===== config.mk =====
export PLATFORM = ihp-sg13g2
export DESIGN_NAME = ps2_scancode_translator
export DESIGN_NICKNAME = d
export VERILOG_FILES = /design/src/rtl/ps2_scancode_translator.sv
export SDC_FILE = /design/constraint.sdc
export NUM_CORES = 1
export LEC_CHECK = 0
export BUFFER_PORTS_ARGS = -buffer_cell sg13g2_buf_2
export CORE_MARGIN = 35
export CORE_UTILIZATION = 40
export CTS_CLUSTER_DIAMETER = 80
export DETAILED_ROUTE_END_ITERATION = 10
export PLACE_DENSITY = 0.57
export SYNTH_ARGS = -nofsm -noshare
export SYNTH_HDL_FRONTEND = slang
export SYNTH_SLANG_ARGS = --single-unit

===== constraint.sdc =====
create_clock -name clk -period 1.5 [get_ports clk]
set_clock_uncertainty 0.2 [all_clocks]
set_input_delay 0.225 -clock clk [delete_from_list [all_inputs] [get_ports clk]]
set_output_delay 0.225 -clock clk [all_outputs]
set_load 0.01 [all_outputs]

===== src/rtl/ps2_scancode_translator.sv =====
// PS/2 Set-2 scan-code to ASCII translator.
// Tracks prefixes and modifiers; one-cycle strobe per printable/control make.
module ps2_scancode_translator #(
  parameter int PAUSE_SKIP_LEN = 7,
  parameter bit ENABLE_CTRL    = 1'b1
) (
  input  logic       clk,
  input  logic       rst_n,
  input  logic [7:0] code_in,
  input  logic       code_valid,
  output logic [7:0] ascii_out,
  output logic       ascii_valid,
  output logic [3:0] mods,
  output logic       seq_error
);

  typedef enum logic [2:0] {
    S_IDLE, S_EXT, S_BRK, S_EXT_BRK, S_SKIP
  } state_t;

  typedef struct packed {
    logic       hit;
    logic       letter;
    logic [7:0] lo;
    logic [7:0] hi;
  } key_t;

  localparam logic [7:0] SKIP_INIT = 8'(PAUSE_SKIP_LEN);

  state_t     state_q, state_d;
  logic [7:0] skip_q, skip_d;
  logic       valid_q, accept;
  logic       ev_make, ev_brk, ev_ext, set_err;
  logic       emit;
  logic [7:0] emit_char;
  logic       lshift, rshift, lctrl, rctrl, lalt, ralt;
  logic       caps, caps_held;
  logic       shift, ctrl;
  key_t       key;

  function automatic key_t ltr(input logic [7:0] c);
    return '{hit: 1'b1, letter: 1'b1, lo: c, hi: c - 8'h20};
  endfunction

  function automatic key_t sym(input logic [7:0] l, input logic [7:0] h);
    return '{hit: 1'b1, letter: 1'b0, lo: l, hi: h};
  endfunction

  function automatic key_t lookup(input logic [7:0] c);
    key_t k;
    k = '0;
    case (c)
      8'h1C: k = ltr(8'h61);
      8'h32: k = ltr(8'h62);
      8'h21: k = ltr(8'h63);
      8'h23: k = ltr(8'h64);
      8'h24: k = ltr(8'h65);
      8'h2B: k = ltr(8'h66);
      8'h34: k = ltr(8'h67);
      8'h33: k = ltr(8'h68);
      8'h43: k = ltr(8'h69);
      8'h3B: k = ltr(8'h6A);
      8'h42: k = ltr(8'h6B);
      8'h4B: k = ltr(8'h6C);
      8'h3A: k = ltr(8'h6D);
      8'h31: k = ltr(8'h6E);
      8'h44: k = ltr(8'h6F);
      8'h4D: k = ltr(8'h70);
      8'h15: k = ltr(8'h71);
      8'h2D: k = ltr(8'h72);
      8'h1B: k = ltr(8'h73);
      8'h2C: k = ltr(8'h74);
      8'h3C: k = ltr(8'h75);
      8'h2A: k = ltr(8'h76);
      8'h1D: k = ltr(8'h77);
      8'h22: k = ltr(8'h78);
      8'h35: k = ltr(8'h79);
      8'h1A: k = ltr(8'h7A);
      8'h45: k = sym(8'h30, 8'h29);
      8'h16: k = sym(8'h31, 8'h21);
      8'h1E: k = sym(8'h32, 8'h40);
      8'h26: k = sym(8'h33, 8'h23);
      8'h25: k = sym(8'h34, 8'h24);
      8'h2E: k = sym(8'h35, 8'h25);
      8'h36: k = sym(8'h36, 8'h5E);
      8'h3D: k = sym(8'h37, 8'h26);
      8'h3E: k = sym(8'h38, 8'h2A);
      8'h46: k = sym(8'h39, 8'h28);
      8'h4E: k = sym(8'h2D, 8'h5F);
      8'h55: k = sym(8'h3D, 8'h2B);
      8'h54: k = sym(8'h5B, 8'h7B);
      8'h5B: k = sym(8'h5D, 8'h7D);
      8'h4C: k = sym(8'h3B, 8'h3A);
      8'h52: k = sym(8'h27, 8'h22);
      8'h41: k = sym(8'h2C, 8'h3C);
      8'h49: k = sym(8'h2E, 8'h3E);
      8'h4A: k = sym(8'h2F, 8'h3F);
      8'h0E: k = sym(8'h60, 8'h7E);
      8'h5D: k = sym(8'h5C, 8'h7C);
      8'h29: k = sym(8'h20, 8'h20);
      8'h5A: k = sym(8'h0D, 8'h0D);
      8'h66: k = sym(8'h08, 8'h08);
      8'h0D: k = sym(8'h09, 8'h09);
      8'h76: k = sym(8'h1B, 8'h1B);
      default: k = '0;
    endcase
    return k;
  endfunction

  assign accept = code_valid & ~valid_q;
  assign shift  = lshift | rshift;
  assign ctrl   = lctrl | rctrl;
  assign mods   = {caps, lalt | ralt, ctrl, shift};
  assign key    = lookup(code_in);

  // Prefix sequencer: classify each accepted byte into make/break events
  always_comb begin
    state_d = state_q;
    skip_d  = skip_q;
    set_err = 1'b0;
    ev_make = 1'b0;
    ev_brk  = 1'b0;
    ev_ext  = 1'b0;
    if (accept) begin
      case (state_q)
        S_IDLE: begin
          unique case (1'b1)
            code_in == 8'hE0: state_d = S_EXT;
            code_in == 8'hF0: state_d = S_BRK;
            code_in == 8'hE1: begin
              state_d = S_SKIP;
              skip_d  = SKIP_INIT;
            end
            code_in == 8'h00, code_in == 8'hAA,
            code_in == 8'hFA, code_in == 8'hFE,
            code_in == 8'hFF: state_d = S_IDLE;
            default: ev_make = 1'b1;
          endcase
        end
        S_EXT: begin
          unique case (1'b1)
            code_in == 8'hF0: state_d = S_EXT_BRK;
            code_in == 8'hE0: set_err = 1'b1;
            default: begin
              ev_make = 1'b1;
              ev_ext  = 1'b1;
              state_d = S_IDLE;
            end
          endcase
        end
        S_BRK, S_EXT_BRK: begin
          unique case (1'b1)
            code_in == 8'hE0: begin
              set_err = 1'b1;
              state_d = S_EXT;
            end
            code_in == 8'hF0: set_err = 1'b1;
            default: begin
              ev_brk  = 1'b1;
              ev_ext  = (state_q == S_EXT_BRK);
              state_d = S_IDLE;
            end
          endcase
        end
        S_SKIP: begin
          if (skip_q <= 8'd1) begin
            skip_d  = 8'd0;
            state_d = S_IDLE;
          end else begin
            skip_d = skip_q - 8'd1;
          end
        end
        default: state_d = S_IDLE;
      endcase
    end
  end

  // Character selection for make events
  always_comb begin
    emit      = 1'b0;
    emit_char = 8'h00;
    if (ev_make && ev_ext) begin
      if (code_in == 8'h5A) begin
        emit      = 1'b1;
        emit_char = 8'h0D;
      end else if (code_in == 8'h4A) begin
        emit      = 1'b1;
        emit_char = 8'h2F;
      end
    end else if (ev_make && key.hit) begin
      emit = 1'b1;
      if (key.letter) begin
        if (ENABLE_CTRL && ctrl) emit_char = key.lo - 8'h60;
        else if (shift ^ caps)   emit_char = key.hi;
        else                     emit_char = key.lo;
      end else begin
        emit_char = shift ? key.hi : key.lo;
      end
    end
  end

  // State, modifier and output registers
  always_ff @(posedge clk or negedge rst_n) begin
    if (!rst_n) begin
      state_q     <= S_IDLE;
      skip_q      <= 8'd0;
      valid_q     <= 1'b0;
      ascii_out   <= 8'h00;
      ascii_valid <= 1'b0;
      seq_error   <= 1'b0;
      lshift      <= 1'b0;
      rshift      <= 1'b0;
      lctrl       <= 1'b0;
      rctrl       <= 1'b0;
      lalt        <= 1'b0;
      ralt        <= 1'b0;
      caps        <= 1'b0;
      caps_held   <= 1'b0;
    end else begin
      state_q     <= state_d;
      skip_q      <= skip_d;
      valid_q     <= code_valid;
      ascii_valid <= emit;
      if (emit) ascii_out <= emit_char;
      if (set_err) seq_error <= 1'b1;
      if (ev_make || ev_brk) begin
        unique case (1'b1)
          !ev_ext && code_in == 8'h12: lshift <= ev_make;
          !ev_ext && code_in == 8'h59: rshift <= ev_make;
          !ev_ext && code_in == 8'h14: lctrl  <= ev_make;
          ev_ext  && code_in == 8'h14: rctrl  <= ev_make;
          !ev_ext && code_in == 8'h11: lalt   <= ev_make;
          ev_ext  && code_in == 8'h11: ralt   <= ev_make;
          !ev_ext && code_in == 8'h58: begin
            if (ev_brk) begin
              caps_held <= 1'b0;
            end else if (!caps_held) begin
              caps      <= ~caps;
              caps_held <= 1'b1;
            end
          end
          default: ;
        endcase
      end
    end
  end

endmodule


# Word-level counts from Yosys, hierarchy flattened
# Memory sizes are Yosys's and may differ from the RTL's.
# Cells that the tools add are included.
# W data, S select, Z words.
[totals] reg_bits=30 latch_bits=0 mem_bits_rw=0 rom_bits=2048 inputBits=11 out_inout_bits=14 wordCells=113 mem_count=1
[op_classes] add_sub_neg=2 mul=0 n_div=0 magnitude_cmp=1 n_eq_ne=23 n_shift=0 muxes=35 n_bitwise=9 reduce_logical=28
[memory_table] name="(name not given)" words=128 word_bits=16 read_ports=1 rd_clocked_by_memory_dff=0 write_ports=0 line_no="52" source="case (c)"
[op_table] cell="$mux W8" count=8
[op_table] cell="$eq A8 B8 Y1 const B" count=7
[op_table] cell="$eq A8 B7 Y1 const B" count=4
[op_table] cell="$eq A8 B5 Y1 const B" count=3
[op_table] cell="$pmux W3 S4" count=2
[op_table] cell="$mux W18" count=1
[op_table] cell="$pmux W8 S2" count=1
[op_table] cell="$mux W1" count=15
[op_table] cell="$reduce_and A2 Y1" count=7
[op_table] cell="$mux W6" count=2
[op_table] cell="$pmux W3 S2" count=2
[op_table] cell="$logic_and A1 B1 Y1" count=9
[op_table] cell="$le A8 B1 Y1 const B" count=1
[op_table] cell="$logic_not A8 Y1" count=1
[op_table] cell="$ne A2 B2 Y1 const B" count=4
[op_table] cell="$reduce_or A8 Y1" count=1
[op_table] cell="$sub A8 B1 Y8 const B" count=1
[op_table] cell="$sub A8 B7 Y8 const B" count=1
[op_table] cell="$eq A3 B2 Y1 const B" count=2
[op_table] cell="$pmux W1 S2" count=3
[op_table] cell="$ne A5 B4 Y1 const B" count=1
[op_table] cell="$reduce_and A5 Y1" count=1
[op_table] cell="$reduce_or A5 Y1" count=1
[op_table] cell="$not A1 Y1" count=4
[op_table] cell="other kinds (13)" count=16

# Logic depth before layout (Yosys ltp)
# Gate-level depths: netlist of run 1.
[depth] depth_word=8 mapped_depth=10 mapped_depth_nobuf=8

# Worst setup path before layout of run 1
# No wires, ideal clock.
[synth_timing] path_kind="in2reg" startpoint="input code_in[2]" endpoint="register ascii_out[5]" setup_time_ns=0.120 arrival_time_ns=1.207 slack_ns=-0.027 path_stages=10 path_buffers=3 path_cell_list="buf_8 buf_2 buf_2 nor2b_1 o21ai_1 nand4_1 a22oi_1 o21ai_1 a221oi_1 nand3b_1"
[synth_between] elab_chain_cells=8
[synth_lines] item="from (decl)" line_no="9" source="input logic [7:0] code_in,"
[synth_lines] item="branches (longest 8 deep; another with $mem_v2 Z128 W16)"
[synth_lines] item="to (signal assigned)" line_no="224" source="if (emit) ascii_out <= emit_char;"
[synth_lines] item="to (decl)" line_no="11" source="output logic [7:0] ascii_out,"
# Parallel ways; which one is timed is not known.
# A chain may end at the register's enable or synchronous reset.

# Worst setup path in the final report of run 1
[layout_timing] startpoint="input code_in[4]" endpoint="register ascii_out[5]"
# Same word-level chain as after synthesis.

==> results_tabular.tex, run 1 <==
\begin{tabular}{lr}
\hline
Metric & Value \\
\hline
\multicolumn{2}{l}{\textbf{Logic synthesis}} \\
\quad Cell count after synthesis & 476 \\
\quad Mapped Avg Cell Area & 12.08 sq um \\
\quad Synthesized net count & 487 \\
\quad Netlist area before placement & 5748 sq um \\
\quad Number of distinct standard cells referenced by the synthesized netlist & 37 \\
\quad Synth Register Bits & 29 \\
\quad Part of the Yosys area used for sequential elements & 24.72\% \\
\quad Count of synthesis-stage warnings from yosys & 1 \\
\multicolumn{2}{l}{\textbf{Job}} \\
\quad Max cap viols & 0 \\
\multicolumn{2}{l}{\textbf{Worst setup path}} \\
\quad Number of buffers and inverters on the critical path & 3 \\
\quad Start point of the critical path & code\_in[4] \\
\quad End point of the critical path & ascii\_out[5] \\
\quad Classification of the worst setup path & in -> reg \\
\quad Data required time at the worst endpoint & 1.39 ns \\
\quad Maximum single-stage delay on the critical path & 0.17 ns \\
\quad Worst setup SP type & input pin \\
\quad Capture instance of the worst register-to-register path & ascii\_out[3] \\
\quad Worst reg2reg path startpoint & lshift \\
\quad R2R Setup Slk & 0.10 ns \\
\quad Kind of end point of the critical path & flop \\
\quad Critical path cell sequence & buf\_4 > buf\_2 > or2\_1 > a21oi\_1 > a22oi\_1 > buf\_1 > nand2\_1 > a221oi\_1 > or3\_1 > nand3b\_1 \\
\quad Number of cell instances on the worst register-to-register path & 9 \\
\quad Arrival time worst endpoint & 1.37 ns \\
\quad Worst path depth & 10 \\
\quad Crit path max fanout & 8 \\
\quad Crit path max-delay family & simple AND/OR/NAND/NOR gates \\
\quad Slowest CP cell & sg13g2\_a221oi\_1 \\
\multicolumn{2}{l}{\textbf{Die}} \\
\quad \# rows & 30 \\
\quad Die boundary height & 189.9 microns \\
\quad Overall die width & 189.9 microns \\
\quad Number of well taps & 0 \\
\quad Placeable core region & 13550 sq um \\
\quad Area of the die & 36050 sq um \\
\quad Boundary Pins & 25 \\
\quad Initial Utilization & 42.41\% \\
\multicolumn{2}{l}{\textbf{Final layout}} \\
\quad P\&R area growth vs syn & 33.84\% \\
\quad Count of inserted antenna diode cells & 0 \\
\quad Final std cell area, no fill & 7693 sq um \\
\quad Count of placed standard cells in the final layout, fillers left out & 669 \\
\quad Ratio of cells with drive above 1 in the final layout & 18.68\% \\
\quad Post-layout net count & 679 \\
\multicolumn{2}{l}{\textbf{Placed design}} \\
\quad Cell area reported after detailed placement & 7332 sq um \\
\quad GP Congestion & 0.4992 \\
\quad IO buf count & 23 \\
\quad HPWL Detailed & 13.95 mm \\
\quad Total placed cells including tap cells & 654 \\
\multicolumn{2}{l}{\textbf{STA}} \\
\quad Slew at the pin closest to its max-slew limit & 0.2291 ns \\
\quad Pins over their fanout limit & 0 \\
\quad Final-layout worst hold slack & 0.03626 ns \\
\quad Unrepaired setup endpoints after global routing & true \\
\quad Pins over their slew limit & 0 \\
\quad Max Fclk & 0.6791 GHz \\
\quad Worst slew margin relative to its limit & 90.86\% \\
\quad Clock period minus worst slack & 1.473 ns \\
\quad Final worst-path cycle share & 98.17\% \\
\quad Setup violations, final & 0 \\
\quad Total negative slack for setup checks & 0 ns \\
\quad Final Hold Fails & 0 \\
\multicolumn{2}{l}{\textbf{CTS}} \\
\quad Worst-Skew Late Latency & 0.21 ns \\
\quad CTS tree & done \\
\quad Clock tree buffer depth & 2 \\
\quad Clock buffer count from CTS & 9 \\
\quad Root buffer cell & sg13g2\_buf\_4 \\
\quad CTS H-Tree Depth & 3 \\
\quad CTS sink count & 29 \\
\quad Clock slew at reported path FFs & 0.04 ns \\
\multicolumn{2}{l}{\textbf{GRT}} \\
\quad GRT Total Usage & 6.130\% \\
\quad First-pass GRT wire length & 26.30 mm \\
\quad Via count of the first global-routing pass & 4192 \\
\quad Pin count of the biggest net entering global routing & 9 \\
\quad Number of antenna violations at the first check in global routing & 0 \\
\quad Aggregate global routing overflow & 0 \\
\multicolumn{2}{l}{\textbf{Pwr}} \\
\quad Switching component of the power & 604.9 uW \\
\quad Worst IR drop on VDD & 5.130 mV \\
\quad Part of the power in the clock network & 17.9\% \\
\quad Power per Cell Area & 299.8 nW/um\^{}2 \\
\quad Overall Power & 2.306 mW \\
\quad Internal power & 1.701 mW \\
\quad Switching power share of the total & 26.23\% \\
\quad Fraction of power consumed by sequential logic & 50.8\% \\
\quad Part of the total power dissipated in combinational logic & 31.4\% \\
\quad Static Leakage & 405.3 nW \\
\multicolumn{2}{l}{\textbf{Routing}} \\
\quad First DRT Iteration DRCs & 308 \\
\quad Final ANT Viol Nets & 0 \\
\quad DR DRC count & 0 \\
\quad Vias post-DR & 4194 \\
\quad Vias per Instance & 6.269 \\
\quad Number of iterations in the first detailed-routing pass & 5 \\
\quad Total detailed-routing wirelength & 16.75 mm \\
\quad Average detailed-routed wire length per instance & 25.04 microns \\
\multicolumn{2}{l}{\textbf{Worst hold path}} \\
\quad Class of the tightest hold or removal check & in -> async \\
\multicolumn{2}{l}{\textbf{Outcome}} \\
\quad Status & finished, final reports clean \\
\hline
\end{tabular}
[state kept, by name (all words and copies together), names as in the netlist]
signal	count
lalt	1
ralt	1
state_q	3
rctrl	1
caps	1
seq_error	1
ascii_out	7
skip_q	8
lctrl	1
ascii_valid	1
rshift	1
lshift	1
caps_held	1
valid_q	1
[power groups by stage]
stage               Clock [mW]  Sequential, mW  Combinational, mW
finish                   0.412            1.17              0.723
global route             0.451            1.18              0.788
CTS                      0.420            1.17              0.684
detailed placement           0            1.18              0.680
global placement             0            1.18              0.678
floorplan                    0            1.18              0.406
[routing by layer]
metal	vias to the layer above	GRT usage, %	wire (microns)
Metal3	193	9.564	7105
Metal1	2090	-	-
Metal5	-	0	0
Metal4	0	0.5621	1313
Metal2	1911	15.00	8332
[logic make-up after synthesis]
group | count (synthesis) | synth area share [%]
AND/OR/NAND/NOR | 229 | 35.83
AO/OA/AOI/OAI | 137 | 23.92
buffers and inverters | 61 | 9.313
flip-flops | 29 | 24.72
multiplexers | 15 | 5.083
XOR/XNOR | 4 | 1.010
other | 1 | 0.1263
[worst register-to-register path: cells and delay by family (launching register included)]
family	cells	stage delay, ns
buffers and inverters	2	0.17
flip-flops	1	0.19
AO/OA/AOI/OAI	4	0.42
AND/OR/NAND/NOR	2	0.19
multiplexers	1	0.13
[worst min path at each step]
stage               from          to  cells past startpoint  slack, ns
6_report           rst_n  state_q[1]                      1       0.04
3_5_place_dp   skip_q[7]   skip_q[7]                      2       0.06
5_1_grt            rst_n  state_q[2]                      1       0.04
4_1_cts            rst_n  state_q[1]                      1       0.03
2_1_floorplan  skip_q[7]   skip_q[7]                      2       0.05
3_3_place_gp   skip_q[7]   skip_q[7]                      2       0.06
[layout make-up]
class,count,area (sq um)
Fill cell,815,5861
Multi-Input combinational cell,385,3899
Timing Repair Buffer,231,2156
Sequential cell,29,1421
Clock buffer,9,130.6
Inverter,11,63.50
Clock inverter,3,16.33
Tie cell,1,7.258
[placed cells by master (no fill, tap or decap), drive strengths merged, types with 2 or more instances in the layout]
cell and instances:
buf 239, o21ai 59, nor2 47, nand2 40
a21oi 35, dfrbpq 29, nand3 25, nand2b 21
a22oi 21, nor2b 18, nor3 16, a21o 14
nand4 14, mux2 14, inv 14, and2 13
nor4 11, or2 9, nand3b 9, a221oi 8
xor2 3, and3 2, or3 2
[cell usage after synthesis]
cell | instances | area share [%]
sg13g2_xnor2_1 | 1 | 0.25
sg13g2_a21oi_1 | 35 | 5.5
sg13g2_and3_1 | 2 | 0.44
sg13g2_nor2b_1 | 16 | 2.5
sg13g2_or3_1 | 2 | 0.44
sg13g2_a21o_1 | 14 | 3.1
sg13g2_nand4_1 | 14 | 2.7
sg13g2_o21ai_1 | 59 | 9.3
sg13g2_nor2_2 | 1 | 0.19
sg13g2_nand3b_1 | 9 | 2.0
sg13g2_or4_1 | 1 | 0.25
sg13g2_nand3_1 | 25 | 3.9
sg13g2_nand2_1 | 38 | 4.8
sg13g2_nor2b_2 | 2 | 0.44
sg13g2_nand2_2 | 2 | 0.38
sg13g2_xor2_1 | 3 | 0.76
sg13g2_inv_2 | 1 | 0.13
sg13g2_mux2_1 | 14 | 4.4
sg13g2_buf_8 | 2 | 0.82
sg13g2_nand2b_1 | 21 | 3.3
sg13g2_inv_1 | 10 | 0.95
sg13g2_nor4_1 | 10 | 1.9
sg13g2_and2_1 | 13 | 2.1
sg13g2_nor3_1 | 15 | 2.4
sg13g2_and4_1 | 1 | 0.25
sg13g2_nor2_1 | 46 | 5.8
sg13g2_tielo | 1 | 0.13
sg13g2_buf_4 | 5 | 1.3
sg13g2_or2_1 | 9 | 1.4
sg13g2_a22oi_1 | 21 | 4.0
sg13g2_dfrbpq_1 | 29 | 25
sg13g2_a221oi_1 | 8 | 2.0
sg13g2_buf_2 | 23 | 3.6
sg13g2_buf_1 | 20 | 2.5
sg13g2_nor4_2 | 1 | 0.38
sg13g2_nor3_2 | 1 | 0.28
sg13g2_mux4_1 | 1 | 0.66
[metrics by stage]
step                      utilization (%)  setup WS [ns]
after floorplan                         -      -0.002670
final                               56.76        0.02746
after global placement              54.10        -0.2272
after detailed placement            54.10        -0.2101
after CTS                           55.30        0.01090
after global routing                56.76       -0.01040
[repair_timing]
action | 4_1_cts | 5_1_grt
hold endpoints to repair | 1 | 0
setup buffers | 0 | 2
endpoints found under the setup margin | 0 | 18
hold buffers | 1 | 0
resized for setup | 0 | 34
Power figures use the tool's default switching activity.
==> inputs of run 2 (changes only) <==
- clock period: 1.5 -> 1.25 ns (I/O delays scaled with it)
==> run 2 against run 1 <==
Effect of this change: the run now ends with negative setup slack unresolved; highest routed layer is now Metal5; combinational power grew 62%; worst hold slack improved by 0.029 ns; design area rose by 17%; largest power group unchanged; sequential cell count is the same; register-to-register slack got worse by 0.25 ns.
==> results_tabular.tex, run 2 (same netlist as run 1, synthesis figures left out) <==
\begin{tabular}{lr}
\hline
Metric & Value \\
\hline
\multicolumn{2}{l}{\textbf{Die}} \\
\quad \# rows & 30 \\
\quad Die boundary height & 189.9 microns \\
\quad Placeable core region & 13550 sq um \\
\quad Number of well taps & 0 \\
\quad Initial Utilization & 42.41\% \\
\quad Boundary Pins & 25 \\
\quad Overall die width & 189.9 microns \\
\quad Area of the die & 36050 sq um \\
\multicolumn{2}{l}{\textbf{Outcome}} \\
\quad Status & complete, but fails checks \\
\quad Violated checks & negative setup slack \\
\multicolumn{2}{l}{\textbf{Pwr}} \\
\quad Internal power & 2.260 mW \\
\quad Switching component of the power & 819.2 uW \\
\quad Power per Cell Area & 342.7 nW/um\^{}2 \\
\quad Part of the total power dissipated in combinational logic & 37.9\% \\
\quad Switching power share of the total & 26.60\% \\
\quad Fraction of power consumed by sequential logic & 45.9\% \\
\quad Worst IR drop on VDD & 10.12 mV \\
\quad Part of the power in the clock network & 16.3\% \\
\quad Static Leakage & 357.3 nW \\
\multicolumn{2}{l}{\textbf{CTS}} \\
\quad CTS H-Tree Depth & 3 \\
\quad Root buffer cell & sg13g2\_buf\_4 \\
\quad Clock tree buffer depth & 2 \\
\quad Clock slew at reported path FFs & 0.04 ns \\
\quad CTS tree & done \\
\quad CTS sink count & 29 \\
\quad Clock buffer count from CTS & 9 \\
\quad Worst-Skew Late Latency & 0.22 ns \\
\multicolumn{2}{l}{\textbf{Placed design}} \\
\quad Total placed cells including tap cells & 674 \\
\quad IO buf count & 23 \\
\quad HPWL Detailed & 14.33 mm \\
\quad GP Congestion & 0.4683 \\
\quad Worst slack, placed & -0.4506 ns \\
\multicolumn{2}{l}{\textbf{Worst setup path}} \\
\quad Arrival time worst endpoint & 1.33 ns \\
\quad Classification of the worst setup path & in -> reg \\
\quad Data required time at the worst endpoint & 1.15 ns \\
\quad Worst setup SP type & input pin \\
\quad Crit path max fanout & 7 \\
\quad Kind of end point of the critical path & flop \\
\multicolumn{2}{l}{\textbf{Routing}} \\
\quad Vias post-DR & 4569 \\
\quad Total detailed-routing wirelength & 18.71 mm \\
\quad Average detailed-routed wire length per instance & 25.88 microns \\
\quad Vias per Instance & 6.320 \\
\quad Number of iterations in the first detailed-routing pass & 5 \\
\quad DR DRC count & 0 \\
\quad First DRT Iteration DRCs & 310 \\
\quad Final ANT Viol Nets & 0 \\
\multicolumn{2}{l}{\textbf{STA}} \\
\quad Unrepaired setup endpoints after global routing & true \\
\quad Max Fclk & 0.6986 GHz \\
\quad Slew at the pin closest to its max-slew limit & 0.2436 ns \\
\quad Final worst-path cycle share & 114.5\% \\
\quad Setup violations, final & 17 \\
\quad Final-layout worst hold slack & 0.06541 ns \\
\quad Worst slew margin relative to its limit & 90.28\% \\
\quad Pins over their slew limit & 0 \\
\quad Clock period minus worst slack & 1.431 ns \\
\quad Final Hold Fails & 0 \\
\quad Pins over their fanout limit & 0 \\
\quad Worst setup slack after layout & -0.1813 ns \\
\multicolumn{2}{l}{\textbf{Final layout}} \\
\quad Most frequent cells in the layout & sg13g2\_buf\_1, sg13g2\_buf\_2, sg13g2\_o21ai\_1 \\
\quad Ratio of cells with drive above 1 in the final layout & 26.69\% \\
\quad Max reg flops & 8 \\
\quad P\&R area growth vs syn & 56.31\% \\
\quad Biggest regs & skip\_q: 8 flops, ascii\_out: 7 flops, state\_q: 3 flops \\
\quad Count of placed standard cells in the final layout, fillers left out & 723 \\
\quad Commonest non-fill, non-tap cell in the layout & sg13g2\_buf\_1 \\
\quad Number of filler cells placed in the layout & 730 \\
\quad Post-layout net count & 733 \\
\quad Multi-input combinational cell area & 4037 sq um \\
\quad Register bank with the most flops & skip\_q \\
\quad Count of inserted antenna diode cells & 0 \\
\quad Area taken by flip-flops and latches & 1428 sq um \\
\multicolumn{2}{l}{\textbf{GRT}} \\
\quad Via count of the first global-routing pass & 4444 \\
\quad Aggregate global routing overflow & 0 \\
\quad GRT Total Usage & 6.760\% \\
\quad Routing usage on Metal4 & 0.2272\% \\
\quad Number of antenna violations at the first check in global routing & 0 \\
\quad Most utilized layer in the global route result & Metal2 \\
\quad Metal2 Use GR & 17.47\% \\
\quad Metal3 demand-to-capacity share in global routing & 10.12\% \\
\quad First-pass GRT wire length & 28.75 mm \\
\quad Pin count of the biggest net entering global routing & 9 \\
\multicolumn{2}{l}{\textbf{Worst hold path}} \\
\quad Class of the tightest hold or removal check & reg -> reg \\
\multicolumn{2}{l}{\textbf{Job}} \\
\quad Max cap viols & 0 \\
\hline
\end{tabular}
[run 2: changes by cell type in the layout (fill, tap and decap cells not counted), moves of 6 or more]
| cell | delta |
|---|---|
| sg13g2_buf_1 | +24 |
| sg13g2_buf_16 | +16 |
| sg13g2_nor2_1 | -8 |
| sg13g2_nor2_2 | +8 |
| sg13g2_buf_8 | +7 |
| sg13g2_buf_2 | +6 |
[run 2: worst max-delay path, stage by stage]
cell	delay (ns)
sg13g2_buf_2	0.08
sg13g2_buf_4	0.09
sg13g2_nor2_1	0.12
sg13g2_buf_4	0.15
sg13g2_nand3_1	0.12
sg13g2_a21oi_1	0.11
sg13g2_nand3b_1	0.13
sg13g2_buf_1	0.12
sg13g2_buf_1	0.07
sg13g2_a21o_1	0.10
sg13g2_o21ai_1	0.05
[run 2: final timing paths]
kind | startpoint | to | slack, ns | cells after the start
max | code_in[7] | ascii_out[6] | -0.18 | 11
min | skip_q[7] | skip_q[7] | 0.07 | 2
max reg2reg | lshift | ascii_out[1] | -0.15 | 9
min reg2reg | skip_q[7] | skip_q[7] | 0.07 | 2
max in group asynchronous | rst_n | ascii_out[6] | 0.19 | 3
min in group asynchronous | rst_n | rctrl | 0.35 | 2
[run 2: final cells by class]
cell class | count | share of cell area, %
Multi-Input combinational cell | 385 | 44.93
Timing Repair Buffer | 285 | 36.63
Sequential cell | 29 | 15.89
Clock buffer | 9 | 1.454
Inverter | 11 | 0.8279
Clock inverter | 3 | 0.1817
Tie cell | 1 | 0.08078
[run 2: metal layers]
layer / wire length (microns) / vias to the layer above
Metal5: 118 / -
Metal4: 1820 / 16
Metal3: 7469 / 284
Metal2: 9300 / 2058
Metal1: - / 2211
[run 2: stage by stage]
| stage | utilization [%] | instance area (sq um) | power (mW) | setup TNS [ns] |
|---|---|---|---|---|
| after global placement | 55.17 | 7477 | 2.264 | -8.500 |
| final | 66.29 | 8985 | 3.079 | -1.817 |
| after global routing | 66.29 | 8985 | 3.227 | -3.196 |
| after detailed placement | 55.17 | 7477 | 2.278 | -8.930 |
| after floorplan | - | 5975 | 1.935 | -2.594 |
| after CTS | 63.82 | 8649 | 2.999 | -1.191 |
[run 2: power groups by stage]
stage	logic (mW)	clock network, mW	registers, mW
detailed placement	0.862	0	1.42
floorplan	0.515	0	1.42
global placement	0.850	0	1.41
CTS	1.08	0.513	1.41
global route	1.26	0.550	1.42
finish	1.17	0.501	1.41
[run 2: timing repair]
item,4_1_cts,5_1_grt
setup endpoints to repair,24,27
pin swaps,45,24
hold endpoints to repair,4,0
resized for setup,112,29
hold buffers,2,0
setup buffers,23,18
==> inputs of run 3 (changes only) <==
- ABC_AREA: not set -> 1
- GPL_TIMING_DRIVEN: not set -> 0
==> run 3 against run 2 <==
Effect of this change: highest routed layer unchanged; combinational power down 9%; the flow still finishes with violations (negative setup slack); fmax is 12% lower; clock power hardly changed; design area fell by 20%; synthesized cell count fell by 2.1%.
==> results_tabular.tex, run 3 <==
\begin{tabular}{lr}
\hline
Metric & Value \\
\hline
\multicolumn{2}{l}{\textbf{Outcome}} \\
\quad Status & complete, but fails checks \\
\quad Violated checks & negative setup slack \\
\multicolumn{2}{l}{\textbf{STA}} \\
\quad Final worst-path cycle share & 130.4\% \\
\quad Worst setup slack after layout & -0.3798 ns \\
\quad Max Fclk & 0.6136 GHz \\
\quad Final Hold Fails & 0 \\
\quad Clock period minus worst slack & 1.630 ns \\
\quad Pins over their fanout limit & 0 \\
\quad Unrepaired setup endpoints after global routing & true \\
\quad Setup violations, final & 27 \\
\quad Worst slew margin relative to its limit & 88.78\% \\
\quad Slew at the pin closest to its max-slew limit & 0.2812 ns \\
\quad Pins over their slew limit & 0 \\
\quad Final-layout worst hold slack & 0.07230 ns \\
\multicolumn{2}{l}{\textbf{Routing}} \\
\quad DR DRC count & 0 \\
\quad Vias per Instance & 6.088 \\
\quad Average detailed-routed wire length per instance & 24.68 microns \\
\quad Final ANT Viol Nets & 0 \\
\quad First DRT Iteration DRCs & 225 \\
\quad Number of iterations in the first detailed-routing pass & 5 \\
\quad Total detailed-routing wirelength & 15.20 mm \\
\quad Vias post-DR & 3750 \\
\multicolumn{2}{l}{\textbf{Die}} \\
\quad Number of well taps & 0 \\
\quad Area of the die & 33720 sq um \\
\quad Overall die width & 183.6 microns \\
\quad Die boundary height & 183.6 microns \\
\quad Initial Utilization & 41.60\% \\
\quad Boundary Pins & 25 \\
\quad \# rows & 29 \\
\quad Placeable core region & 12420 sq um \\
\multicolumn{2}{l}{\textbf{Worst setup path}} \\
\quad Maximum single-stage delay on the critical path & 0.14 ns \\
\quad Worst setup SP type & input pin \\
\quad Classification of the worst setup path & in -> reg \\
\quad Number of buffers and inverters on the critical path & 13 \\
\quad Data required time at the worst endpoint & 1.16 ns \\
\quad Crit path max-delay family & buffers and inverters \\
\quad Critical path cell sequence & buf\_16 > buf\_16 > buf\_16 > nor2\_2 > nand2\_2 > inv\_2 > o21ai\_1 > buf\_1 > buf\_1 > buf\_1 > buf\_1 > buf\_1 > buf\_1 > buf\_1 > buf\_1 > buf\_1 > a21oi\_2 > o21ai\_1 \\
\quad Crit path max fanout & 4 \\
\quad Cell type with the highest occurrence count on the critical path & sg13g2\_buf\_1 \\
\quad Kind of end point of the critical path & flop \\
\quad R2R Setup Slk & -0.34 ns \\
\quad Slowest CP cell & sg13g2\_nor2\_2 \\
\quad Arrival time worst endpoint & 1.54 ns \\
\multicolumn{2}{l}{\textbf{Placed design}} \\
\quad IO buf count & 20 \\
\quad Worst slack, placed & -0.9381 ns \\
\quad GP Congestion & 0.4862 \\
\quad HPWL Detailed & 10.37 mm \\
\multicolumn{2}{l}{\textbf{Logic synthesis}} \\
\quad Top cells by instance count after synthesis & sg13g2\_nand2\_1, sg13g2\_inv\_1, sg13g2\_nor2\_1, sg13g2\_o21ai\_1, sg13g2\_nand3\_1 \\
\quad Netlist area before placement & 5166 sq um \\
\quad Most area-hungry cell type in the Yosys netlist & sg13g2\_dfrbpq\_1 \\
\quad Synthesized net count & 477 \\
\quad Cell count after synthesis & 466 \\
\quad Most common flop cell mapped by yosys & sg13g2\_dfrbpq\_1 \\
\quad Top cell type's share of synthesized area & 27.50\% \\
\quad Count of synthesis-stage warnings from yosys & 1 \\
\quad Synth area leaders & sg13g2\_dfrbpq\_1, sg13g2\_nand2\_1, sg13g2\_o21ai\_1, sg13g2\_nand3\_1, sg13g2\_nor2\_1 \\
\quad Mapped Avg Cell Area & 11.08 sq um \\
\quad Most frequent cell after synthesis & sg13g2\_nand2\_1 \\
\quad Part of the Yosys area used for sequential elements & 27.50\% \\
\quad Synth Register Bits & 29 \\
\quad Number of distinct standard cells referenced by the synthesized netlist & 32 \\
\multicolumn{2}{l}{\textbf{Final layout}} \\
\quad Max reg flops & 8 \\
\quad Post-layout net count & 626 \\
\quad P\&R area growth vs syn & 39.02\% \\
\quad Register bank with the most flops & skip\_q \\
\quad Count of inserted antenna diode cells & 0 \\
\quad Most frequent cells in the layout & sg13g2\_buf\_1, sg13g2\_nand2\_1, sg13g2\_o21ai\_1 \\
\quad Final core utilization & 57.83\% \\
\quad Biggest regs & skip\_q: 8 flops, ascii\_out: 7 flops, state\_q: 3 flops \\
\quad Ratio of cells with drive above 1 in the final layout & 32.47\% \\
\quad Number of filler cells placed in the layout & 725 \\
\quad Commonest non-fill, non-tap cell in the layout & sg13g2\_buf\_1 \\
\multicolumn{2}{l}{\textbf{Job}} \\
\quad Max cap viols & 0 \\
\multicolumn{2}{l}{\textbf{CTS}} \\
\quad CTS sink count & 29 \\
\quad Clock buffer count from CTS & 9 \\
\quad CTS H-Tree Depth & 3 \\
\quad Root buffer cell & sg13g2\_buf\_4 \\
\quad Clock tree buffer depth & 2 \\
\quad Clock slew at reported path FFs & 0.04 ns \\
\quad Worst-Skew Late Latency & 0.22 ns \\
\quad CTS tree & done \\
\multicolumn{2}{l}{\textbf{GRT}} \\
\quad GRT Total Usage & 5.769\% \\
\quad Via count of the first global-routing pass & 3579 \\
\quad Aggregate global routing overflow & 0 \\
\quad Pin count of the biggest net entering global routing & 9 \\
\quad Number of antenna violations at the first check in global routing & 0 \\
\quad First-pass GRT wire length & 22.80 mm \\
\multicolumn{2}{l}{\textbf{Worst hold path}} \\
\quad Class of the tightest hold or removal check & in -> reg \\
\multicolumn{2}{l}{\textbf{Pwr}} \\
\quad Power per Cell Area & 425.9 nW/um\^{}2 \\
\quad Static Leakage & 374.7 nW \\
\quad Worst IR drop on VDD & 7.523 mV \\
\hline
\end{tabular}
## run 3: changes by cell type after synthesis, sizes merged, moves of 8 or more
cell,previous run,this run
nand2,40,119
mux2,14,1
nand3b,9,1
buf,50,16
and2,13,3
nand2b,21,8
a21o,14,2
o21ai,59,47
nor2b,18,9
inv,11,61
a22oi,21,2
nand4,14,6
nand3,25,41
nor2,47,62
## run 3: repair_timing
item,in CTS,in global routing
setup buffers,83,37
pin swaps,54,23
endpoints found under the setup margin,29,29
hold buffers,2,0
gates resized for setup,113,40
endpoints found under the hold margin,3,0
## run 3: layer usage
layer,track usage [%],part of all wire (%),routed length [microns]
Metal3,9.448,44,6659
Metal4,0.2327,9.3,1418
Metal2,13.86,47,7089
Metal5,0,0.23,35
## run 3: report_power, final
group / total, mW / internal (mW) / switching (mW)
clock network: 0.503 / 0.270 / 0.233
logic: 1.07 / 0.480 / 0.588
registers: 1.49 / 1.43 / 0.0612
total: 3.06 / 2.18 / 0.883
## run 3: cell families (layout without fill, tap and decap cells)
| group | Yosys count | in the layout | synth area share (%) |
|---|---|---|---|
| xor+xnor | 3 | 3 | 0.8430 |
| flops | 29 | 29 | 27.50 |
| other cells | 1 | 1 | 0.1405 |
| buf+inv | 77 | 227 | 11.91 |
| compound gates | 88 | 88 | 15.98 |
| mux | 1 | 1 | 0.3513 |
| simple gates | 267 | 267 | 43.27 |
## run 3: stage by stage
stage	total power, mW	instances	instance area (sq um)	TNS (ns)
2_1_floorplan	1.921	466	5193	-2.447
3_3_place_gp	2.137	486	5374	-10.08
3_5_place_dp	2.153	503	5498	-17.38
4_1_cts	2.896	588	6813	-3.412
5_1_grt	3.215	616	7181	-7.876
6_report	3.059	616	7181	-6.125
## run 3: worst paths after layout
path                             from            to  cells past startpoint
min in group asynchronous       rst_n     skip_q[6]                      2
setup reg to reg           state_q[1]  ascii_out[5]                     15
hold reg to reg             seq_error     seq_error                      1
hold / removal             code_in[1]     caps_held                      5
max in group asynchronous       rst_n        lshift                      4
setup / recovery           code_in[0]    state_q[0]                     18
## run 3: area by class of cell
type                       instances  area [sq um]  area share [%]
buffer                            13         284.9           3.967
clock buffer                       9         130.6           1.819
clock inverter                     3         16.33          0.2274
inverter                          61         431.8           6.013
multi-input combinational        359          3389           47.20
sequential                        29          1432           19.93
tie                                1         7.258          0.1011
timing repair buffer             141          1490           20.74
## run 3: worst register-to-register path, stage by stage, from the launching register on
cell and delay [ns]:
sg13g2_dfrbpq_2 0.20, sg13g2_inv_4 0.03, sg13g2_nand2_2 0.07, sg13g2_nor2_2 0.08, sg13g2_nand2_2 0.06, sg13g2_nor2_2 0.06
sg13g2_nand3_1 0.13, sg13g2_nand2_2 0.07, sg13g2_buf_2 0.09, sg13g2_nand4_1 0.10, sg13g2_buf_2 0.12, sg13g2_nand2_2 0.05
sg13g2_buf_8 0.09, sg13g2_nor2b_2 0.03, sg13g2_nor2_2 0.04, sg13g2_nand2_1 0.04
